### src/rtl/uart_rx_ctrl.sv
// UART receive sequencer: synchronizes the RX line, qualifies the start bit,
// samples data/parity/stop at bit midpoints on baud_tick, and reports the
// assembled word with a one-clock valid pulse and per-frame error flags.
module uart_rx_ctrl #(
    parameter int DATA_BITS  = 8,
    parameter int OVERSAMPLE = 16,
    parameter int PARITY_EN  = 1,
    parameter int PARITY_ODD = 0
) (
    input  logic                 clk,
    input  logic                 reset_n,
    input  logic                 baud_tick,
    input  logic                 rx_in,
    output logic [DATA_BITS-1:0] rx_data,
    output logic                 rx_valid,
    output logic                 chk_stop,
    output logic                 stop_sample,
    output logic                 parity_error,
    output logic                 framing_error,
    output logic                 busy
);

    localparam int TW = $clog2(OVERSAMPLE);
    localparam int BW = $clog2(DATA_BITS + 1);
    localparam logic [TW-1:0] TICK_HALF = TW'(OVERSAMPLE / 2 - 1);
    localparam logic [TW-1:0] TICK_LAST = TW'(OVERSAMPLE - 1);
    localparam logic [TW-1:0] TICK_ZERO = TW'(0);
    localparam logic [TW-1:0] TICK_ONE  = TW'(1);
    localparam logic [BW-1:0] BIT_ZERO  = BW'(0);
    localparam logic [BW-1:0] BIT_ONE   = BW'(1);
    localparam logic [BW-1:0] BIT_LAST  = BW'(DATA_BITS - 1);

    typedef enum logic [2:0] {
        IDLE   = 3'd0,
        START  = 3'd1,
        DATA   = 3'd2,
        PARITY = 3'd3,
        STOP   = 3'd4
    } state_t;

    // Nonzero when the data word plus received parity bit violate the
    // configured parity sense.
    function automatic logic calc_par_bad(input logic [DATA_BITS-1:0] d,
                                          input logic                 p);
        calc_par_bad = (^d) ^ p ^ (PARITY_ODD != 0);
    endfunction

    logic [1:0]           sync_r;
    logic                 rx_s;
    state_t               state_r, state_s;
    logic [TW-1:0]        tick_cnt_r, tick_cnt_s;
    logic [BW-1:0]        bit_idx_r, bit_idx_s;
    logic [DATA_BITS-1:0] shift_r, shift_s;
    logic                 par_bad_r, par_bad_s;
    logic [DATA_BITS-1:0] rx_data_r, rx_data_s;
    logic                 rx_valid_r, rx_valid_s;
    logic                 chk_stop_r, chk_stop_s;
    logic                 stop_sample_r, stop_sample_s;
    logic                 parity_error_r, parity_error_s;
    logic                 framing_error_r, framing_error_s;
    logic                 busy_r;

    assign rx_s = sync_r[1];

    // Two-flop synchronizer for the asynchronous RX line (idles high).
    always_ff @(posedge clk or negedge reset_n) begin
        if (!reset_n) begin
            sync_r <= 2'b11;
        end else begin
            sync_r <= {sync_r[0], rx_in};
        end
    end

    // State, counters, datapath and registered outputs.
    always_ff @(posedge clk or negedge reset_n) begin
        if (!reset_n) begin
            state_r         <= IDLE;
            tick_cnt_r      <= TICK_ZERO;
            bit_idx_r       <= BIT_ZERO;
            shift_r         <= '0;
            par_bad_r       <= 1'b0;
            rx_data_r       <= '0;
            rx_valid_r      <= 1'b0;
            chk_stop_r      <= 1'b0;
            stop_sample_r   <= 1'b0;
            parity_error_r  <= 1'b0;
            framing_error_r <= 1'b0;
            busy_r          <= 1'b0;
        end else begin
            state_r         <= state_s;
            tick_cnt_r      <= tick_cnt_s;
            bit_idx_r       <= bit_idx_s;
            shift_r         <= shift_s;
            par_bad_r       <= par_bad_s;
            rx_data_r       <= rx_data_s;
            rx_valid_r      <= rx_valid_s;
            chk_stop_r      <= chk_stop_s;
            stop_sample_r   <= stop_sample_s;
            parity_error_r  <= parity_error_s;
            framing_error_r <= framing_error_s;
            busy_r          <= (state_s != IDLE);
        end
    end

    // Next-state and datapath logic; everything advances only on baud_tick.
    always_comb begin
        state_s         = state_r;
        tick_cnt_s      = tick_cnt_r;
        bit_idx_s       = bit_idx_r;
        shift_s         = shift_r;
        par_bad_s       = par_bad_r;
        rx_data_s       = rx_data_r;
        rx_valid_s      = 1'b0;
        chk_stop_s      = 1'b0;
        stop_sample_s   = stop_sample_r;
        parity_error_s  = parity_error_r;
        framing_error_s = framing_error_r;
        if (baud_tick) begin
            case (state_r)
                IDLE: begin
                    if (!rx_s) begin
                        state_s    = START;
                        tick_cnt_s = TICK_ZERO;
                    end else begin
                        state_s = IDLE;
                    end
                end
                START: begin
                    if (tick_cnt_r == TICK_HALF) begin
                        tick_cnt_s = TICK_ZERO;
                        bit_idx_s  = BIT_ZERO;
                        // A start bit that is high again at its midpoint is a glitch.
                        if (!rx_s) begin
                            state_s = DATA;
                        end else begin
                            state_s = IDLE;
                        end
                    end else begin
                        tick_cnt_s = tick_cnt_r + TICK_ONE;
                    end
                end
                DATA: begin
                    if (tick_cnt_r == TICK_LAST) begin
                        shift_s    = {rx_s, shift_r[DATA_BITS-1:1]};
                        tick_cnt_s = TICK_ZERO;
                        bit_idx_s  = bit_idx_r + BIT_ONE;
                        if (bit_idx_r == BIT_LAST) begin
                            state_s = (PARITY_EN != 0) ? PARITY : STOP;
                        end else begin
                            state_s = DATA;
                        end
                    end else begin
                        tick_cnt_s = tick_cnt_r + TICK_ONE;
                    end
                end
                PARITY: begin
                    if (tick_cnt_r == TICK_LAST) begin
                        par_bad_s  = calc_par_bad(shift_r, rx_s);
                        state_s    = STOP;
                        tick_cnt_s = TICK_ZERO;
                    end else begin
                        tick_cnt_s = tick_cnt_r + TICK_ONE;
                    end
                end
                STOP: begin
                    if (tick_cnt_r == TICK_LAST) begin
                        chk_stop_s      = 1'b1;
                        stop_sample_s   = rx_s;
                        framing_error_s = ~rx_s;
                        parity_error_s  = (PARITY_EN != 0) ? par_bad_r : 1'b0;
                        rx_data_s       = shift_r;
                        rx_valid_s      = 1'b1;
                        state_s         = IDLE;
                        tick_cnt_s      = TICK_ZERO;
                    end else begin
                        tick_cnt_s = tick_cnt_r + TICK_ONE;
                    end
                end
                default: begin
                    state_s    = IDLE;
                    tick_cnt_s = TICK_ZERO;
                end
            endcase
        end else begin
            state_s = state_r;
        end
    end

    assign rx_data       = rx_data_r;
    assign rx_valid      = rx_valid_r;
    assign chk_stop      = chk_stop_r;
    assign stop_sample   = stop_sample_r;
    assign parity_error  = parity_error_r;
    assign framing_error = framing_error_r;
    assign busy          = busy_r;

endmodule

### config.mk
export PLATFORM = asap7
export DESIGN_NAME = uart_rx_ctrl
export DESIGN_NICKNAME = d
export VERILOG_FILES = /design/src/rtl/uart_rx_ctrl.sv
export SDC_FILE = /design/constraint.sdc
export NUM_CORES = 1
export LEC_CHECK = 0
export ABC_AREA = 1
export CAP_MARGIN = 5
export CORE_UTILIZATION = 60
export CORNER = BC
export CTS_CLUSTER_DIAMETER = 25
export DETAILED_ROUTE_END_ITERATION = 12
export DONT_BUFFER_PORTS = 1
export GPL_TIMING_DRIVEN = 1
export PLACE_DENSITY = 0.77
export SETUP_SLACK_MARGIN = 30.0
export SYNTH_ARGS = -nofsm -noshare
export SYNTH_HDL_FRONTEND = slang
export SYNTH_SLANG_ARGS = --single-unit
### constraint.sdc
# times in ps, capacitances in fF
create_clock -name clk -period 514 [get_ports clk]
set_input_delay 51.4 -clock clk [delete_from_list [all_inputs] [get_ports clk]]
set_output_delay 51.4 -clock clk [all_outputs]
set_load 1 [all_outputs]
* Word level (Yosys, flattened, before mapping) *
Index checks and enable logic that the tools add are counted.

word-level totals
  bits in registers = 35
  input port bits = 4
  output and inout port bits = 14
  word-level logic and storage cells = 55

operators by class
  $add $sub $neg = 2
  equal/unequal tests = 10
  multiplexer cells = 19
  bitwise gates (word level) = 2
  reductions and logical operators = 10

operators with widths
  operator             number
  $mux 4               5
  $mux 3               5
  $pmux 3 s5           1
  $pmux 4 s3           1
  $reduce_and 3->1     3
  $add 4x1->4 const B  2
  $eq 4x3->1 const B   2
  $pmux 4 s2           1
  $reduce_xor 8->1     1
  $eq 3x2->1 const B   2
  $ne 2x2->1 const B   3
  $mux 1               5
  $eq 4x4->1 const B   1
  $reduce_and 4->1     1
  $eq 3x1->1 const B   1
  $eq 3x3->1 const B   1
  $logic_not 3->1      1
  $reduce_bool 3->1    1
  $reduce_or 3->1      1
  $mux 2               1
  $reduce_and 2->1     1
  $reduce_bool 2->1    1
  $not 1->1            1
  $xor 1x1->1          1

* Longest topological paths before layout *
  depth after elaboration = 6
  gate-level depth with buffers = 9
  depth with buffers taken out = 8

* Worst setup path before layout *
Ideal clock, no wire load.

  kind = flip-flop to flip-flop
  start point = register state_r[2]
  end point = register shift_r[4]
  setup time = 14.6 ps
  arrival time = 171.9 ps
  data required time = 499.4 ps
  path slack = 327.5 ps
  stages on the path, launching flop included = 10
  buffers on the path = 2
  clock period less this slack = 186.5 ps
  path through = DFFASRHQNx1 INVx2 NOR2x1 NAND2x2 INVx3 AND3x2 BUFx6f BUFx6f NAND2x1 OA21x2

between the ends
  longest elaborated chain between the ends = 2

ends and longest elaborated chain
  element                     RTL line  RTL
  start, declared             50        state_t state_r, state_s;
  start signal, assigned      90        state_r <= state_s;
  $eq 3x2->1                  119       case (state_r)
  $reduce_and 3->1 (no line)  n/a
  end signal, assigned        93        shift_r <= shift_s;
  end, declared               53        logic [DATA_BITS-1:0] shift_r, shift_s;

No other way between the ends.
A chain may end at the register's enable or synchronous reset.

* Worst setup path in the final report *
  start point = register tick_cnt_r[1]
  end point = register stop_sample_r (netlist: stop_sample)

between the ends
  longest elaborated chain between the ends = 2

ends and longest elaborated chain
  element                     RTL line  RTL
  start, declared             51        logic [TW-1:0] tick_cnt_r, tick_cnt_s;
  start signal, assigned      91        tick_cnt_r <= tick_cnt_s;
  $eq 4x4->1                  166       if (tick_cnt_r == TICK_LAST) begin
  $reduce_and 3->1 (no line)  n/a
  end signal, assigned        98        stop_sample_r <= stop_sample_s;
  end, declared               58        logic stop_sample_r, stop_sample_s;

No other way between the ends.

==> flow_metrics.py <==
metrics = {
    "status": {
        "outcome": "complete, no violations",
    },
    "critical_path": {
        "timing.rr.start": "tick_cnt_r[1]",
        "startpoint_type": "flip-flop",
        "required_ps": 539,
        "cp_data_arrival_time_ps": 223,
        "critical_path_class": "flip-flop to flip-flop",
        "critPathLaunch": "tick_cnt_r[1]",
        "worst-path-max-fanout": 22,
        "endpoint_kind": "flip-flop",
    },
    "synth": {
        "syn_area_per_cell_sq_um": 0.141,
        "ys_seq_elements": 35,
        "ys_seq_area_share_pct": 47.2,
        "ys_types": 26,
        "ys_warn_count": 1,
        "syn_inst": 199,
        "synth_area_sq_um": 28.1,
    },
    "cts": {
        "clk_latency_ps": 38,
        "cts-root-buf": "BUFx2",
        "clock_path_buffers": 2,
        "cts_buffers": 5,
        "cts_tree": "done",
        "htree_num_levels": 2,
        "post-cts-setup-buffer-count": 0,
        "cts_resized": 0,
        "clkTransAtPathRegs_ps": 25,
        "cts.sinks": 35,
    },
    "detailed_routing": {
        "route.vias.total": 1617,
        "antenna_left": 0,
        "post-route-drc-count": 0,
        "m2Wirelength_microns": 170,
        "drt_wl_total_microns": 379,
        "avgViaCountPerCell": 5.63,
        "drtIter0Drc": 14,
        "drt-wirelength-per-cell_microns": 1.32,
        "detailedRoute.firstPassIterationCount": 3,
        "m3WireLength_microns": 175,
        "m4RoutedLength_microns": 25,
    },
    "sta": {
        "fin_setup_tns_ps": 0,
        "tightest_slew_ps": 113,
        "finalCriticalPeriod_ps": 198,
        "finalSetupViolCount": 0,
        "fmax_mhz": 5040,
        "slew_violations": 0,
        "finalClockSkew_ps": 3.60,
        "setup_ws_ps": 316,
        "final_hold_viol_count": 0,
        "rsz0062_at_grt": "no",
        "period_share_pct": 38.6,
        "slew_headroom_pct": 64.7,
    },
    "power": {
        "leakagePower_nw": 15.2,
        "ir_drop_mv": 2.42,
        "power_density_nw_per_um2": 9970,
    },
    "cells_and_area": {
        "multi_input_area_sq_um": 12.5,
        "nFillCells": 228,
        "n_antenna_cell": 0,
        "regArea_sq_um": 13.3,
        "nets": 240,
        "fin_area_sq_um": 31.2,
        "syn_to_final_growth_pct": 11.3,
        "drive_above_1_share_pct": 18.1,
        "final_cells": 287,
        "post-route-util_pct": 68.0,
    },
    "floorplan": {
        "die-height_microns": 8.84,
        "die-area_sq_um": 78.2,
        "die_w_microns": 8.84,
        "io_pins": 18,
        "start_util_pct": 61.1,
        "coreArea_sq_um": 45.9,
        "num_rows": 25,
    },
    "place": {
        "dp.cells": 277,
        "finalWeightedCongestion": 0.508,
        "place_hpwl_microns": 288,
        "numPortBuffers": 0,
        "post_dp_cell_area_sq_um": 30.3,
        "place_ws_ps": 318,
    },
    "global_routing": {
        "first_global_vias": 1405,
        "gr-usage-all-layers_pct": 6.66,
        "grt_pass1_wl_microns": 658,
        "overflow": 0,
        "grt_max_degree": 36,
    },
    "job": {
        "drv_cap": 0,
    },
    "worst_hold_path": {
        "hold_path_class": "primary input to flip-flop",
        "hp-start": "rx_in",
    },
}
## flip-flops by register name, summed over array words and instances (netlist names)
name and cells:
par_bad_r 1, state_r 3, shift_r 8, tick_cnt_r 4
busy 1, rx_data 8, sync_r 2, framing_error 1
parity_error 1, stop_sample 1, bit_idx_r 4, chk_stop 1
## cell usage after synthesis (all sizes together)
cell type	n	area share, %
INV	36	5.8
DFFASRHQN	35	47
NOR2	31	10
AO21	24	7.6
NAND2	18	6.4
OAI21	9	3.7
XOR2	9	5.1
AND3	8	2.5
AOI21	8	3.3
BUF	6	2.4
OA21	6	2.2
AND2	4	1.5
NAND3	1	0.57
OR3	1	0.31
OR4	1	0.36
TIEHI	1	0.16
XNOR2	1	0.57
## worst paths after layout
path	slack, ps	endpoint	cells past startpoint
max	316	stop_sample	7
min	9	sync_r[0]	1
max reg2reg	316	stop_sample	7
min reg2reg	29	sync_r[1]	1
max in group asynchronous	436	sync_r[1]	1
min in group asynchronous	30	bit_idx_r[1]	1
## placed cells by master (no fill, tap or decap)
cell type    synthesis  layout
DFFASRHQNx1         35      35
TIEHIx1              1      35
INVx1               33      33
NOR2x1              29      29
AO21x1              21      21
NAND2x1             14      14
OAI21x1              9       9
XOR2x2               9       9
AOI21x1              8       8
BUFx2                1       8
AND3x1               7       7
OA21x2               6       6
NAND2x2              4       4
AND2x2               3       3
AO21x2               3       3
NOR2x2               2       2
INVx2                2       2
AND2x4               1       1
NAND3x1              1       1
OR3x1                1       1
INVx3                1       1
AND3x2               1       1
OR4x1                1       1
XNOR2x2              1       1
INVx4                0       1
BUFx12               0       1
## routing by layer
metal  track usage, %  part of all wire, %  vias up
M1                  -                    -      651
M6                  0                    0        0
M7                  0                    0        -
M4               2.50                  6.6       12
M5               1.62                  2.1        0
M2               16.6                   45      896
M3               12.0                   46       58
## what timing repair did
item	4_1_cts	5_1_grt
hold endpoints to repair	36	0
hold buffers	2	0
setup endpoints to repair	0	0
## final cells by class
class	instances	area share (%)
timing repair buffer	2	0.467
inverter	36	5.23
clock inverter	1	0.280
clock buffer	7	2.15
sequential	35	42.5
tie	35	4.90
multi-input combinational	121	39.9
tap	50	4.67
## worst max-delay path, stage by stage (launching register included)
cell         delay [ps]
DFFASRHQNx1          52
NOR2x2               17
AND2x4               20
NAND2x2              13
NOR2x2               13
NAND2x2              35
NOR2x1               21
AOI21x1              12
## power breakdown
| group | total, W | internal (W) | leakage [nW] | switching (W) |
|---|---|---|---|---|
| sequential | 0.000118 | 0.0000984 | 3.86 | 0.0000201 |
| clock | 0.0000644 | 0.0000299 | 0.554 | 0.0000345 |
| combinational | 0.000129 | 0.0000569 | 10.8 | 0.0000717 |
## metrics by stage
stage               total power, W  hold WS (ps)
global placement          0.000246          30.9
detailed placement        0.000247          31.2
floorplan                 0.000239          25.6
finish                    0.000311          9.21
global route              0.000323          7.24
CTS                       0.000313          8.74
## logic make-up after synthesis
kind of cell / count (synthesis) / share of synthesized area, %
and+or+nand+nor: 64 / 21.8
other: 1 / 0.156
AOI/OAI and AO/OA: 47 / 16.9
DFF: 35 / 47.2
buffers and inverters: 42 / 8.26
xor gates and xnor gates: 10 / 5.71
Power figures use the tool's default switching activity.
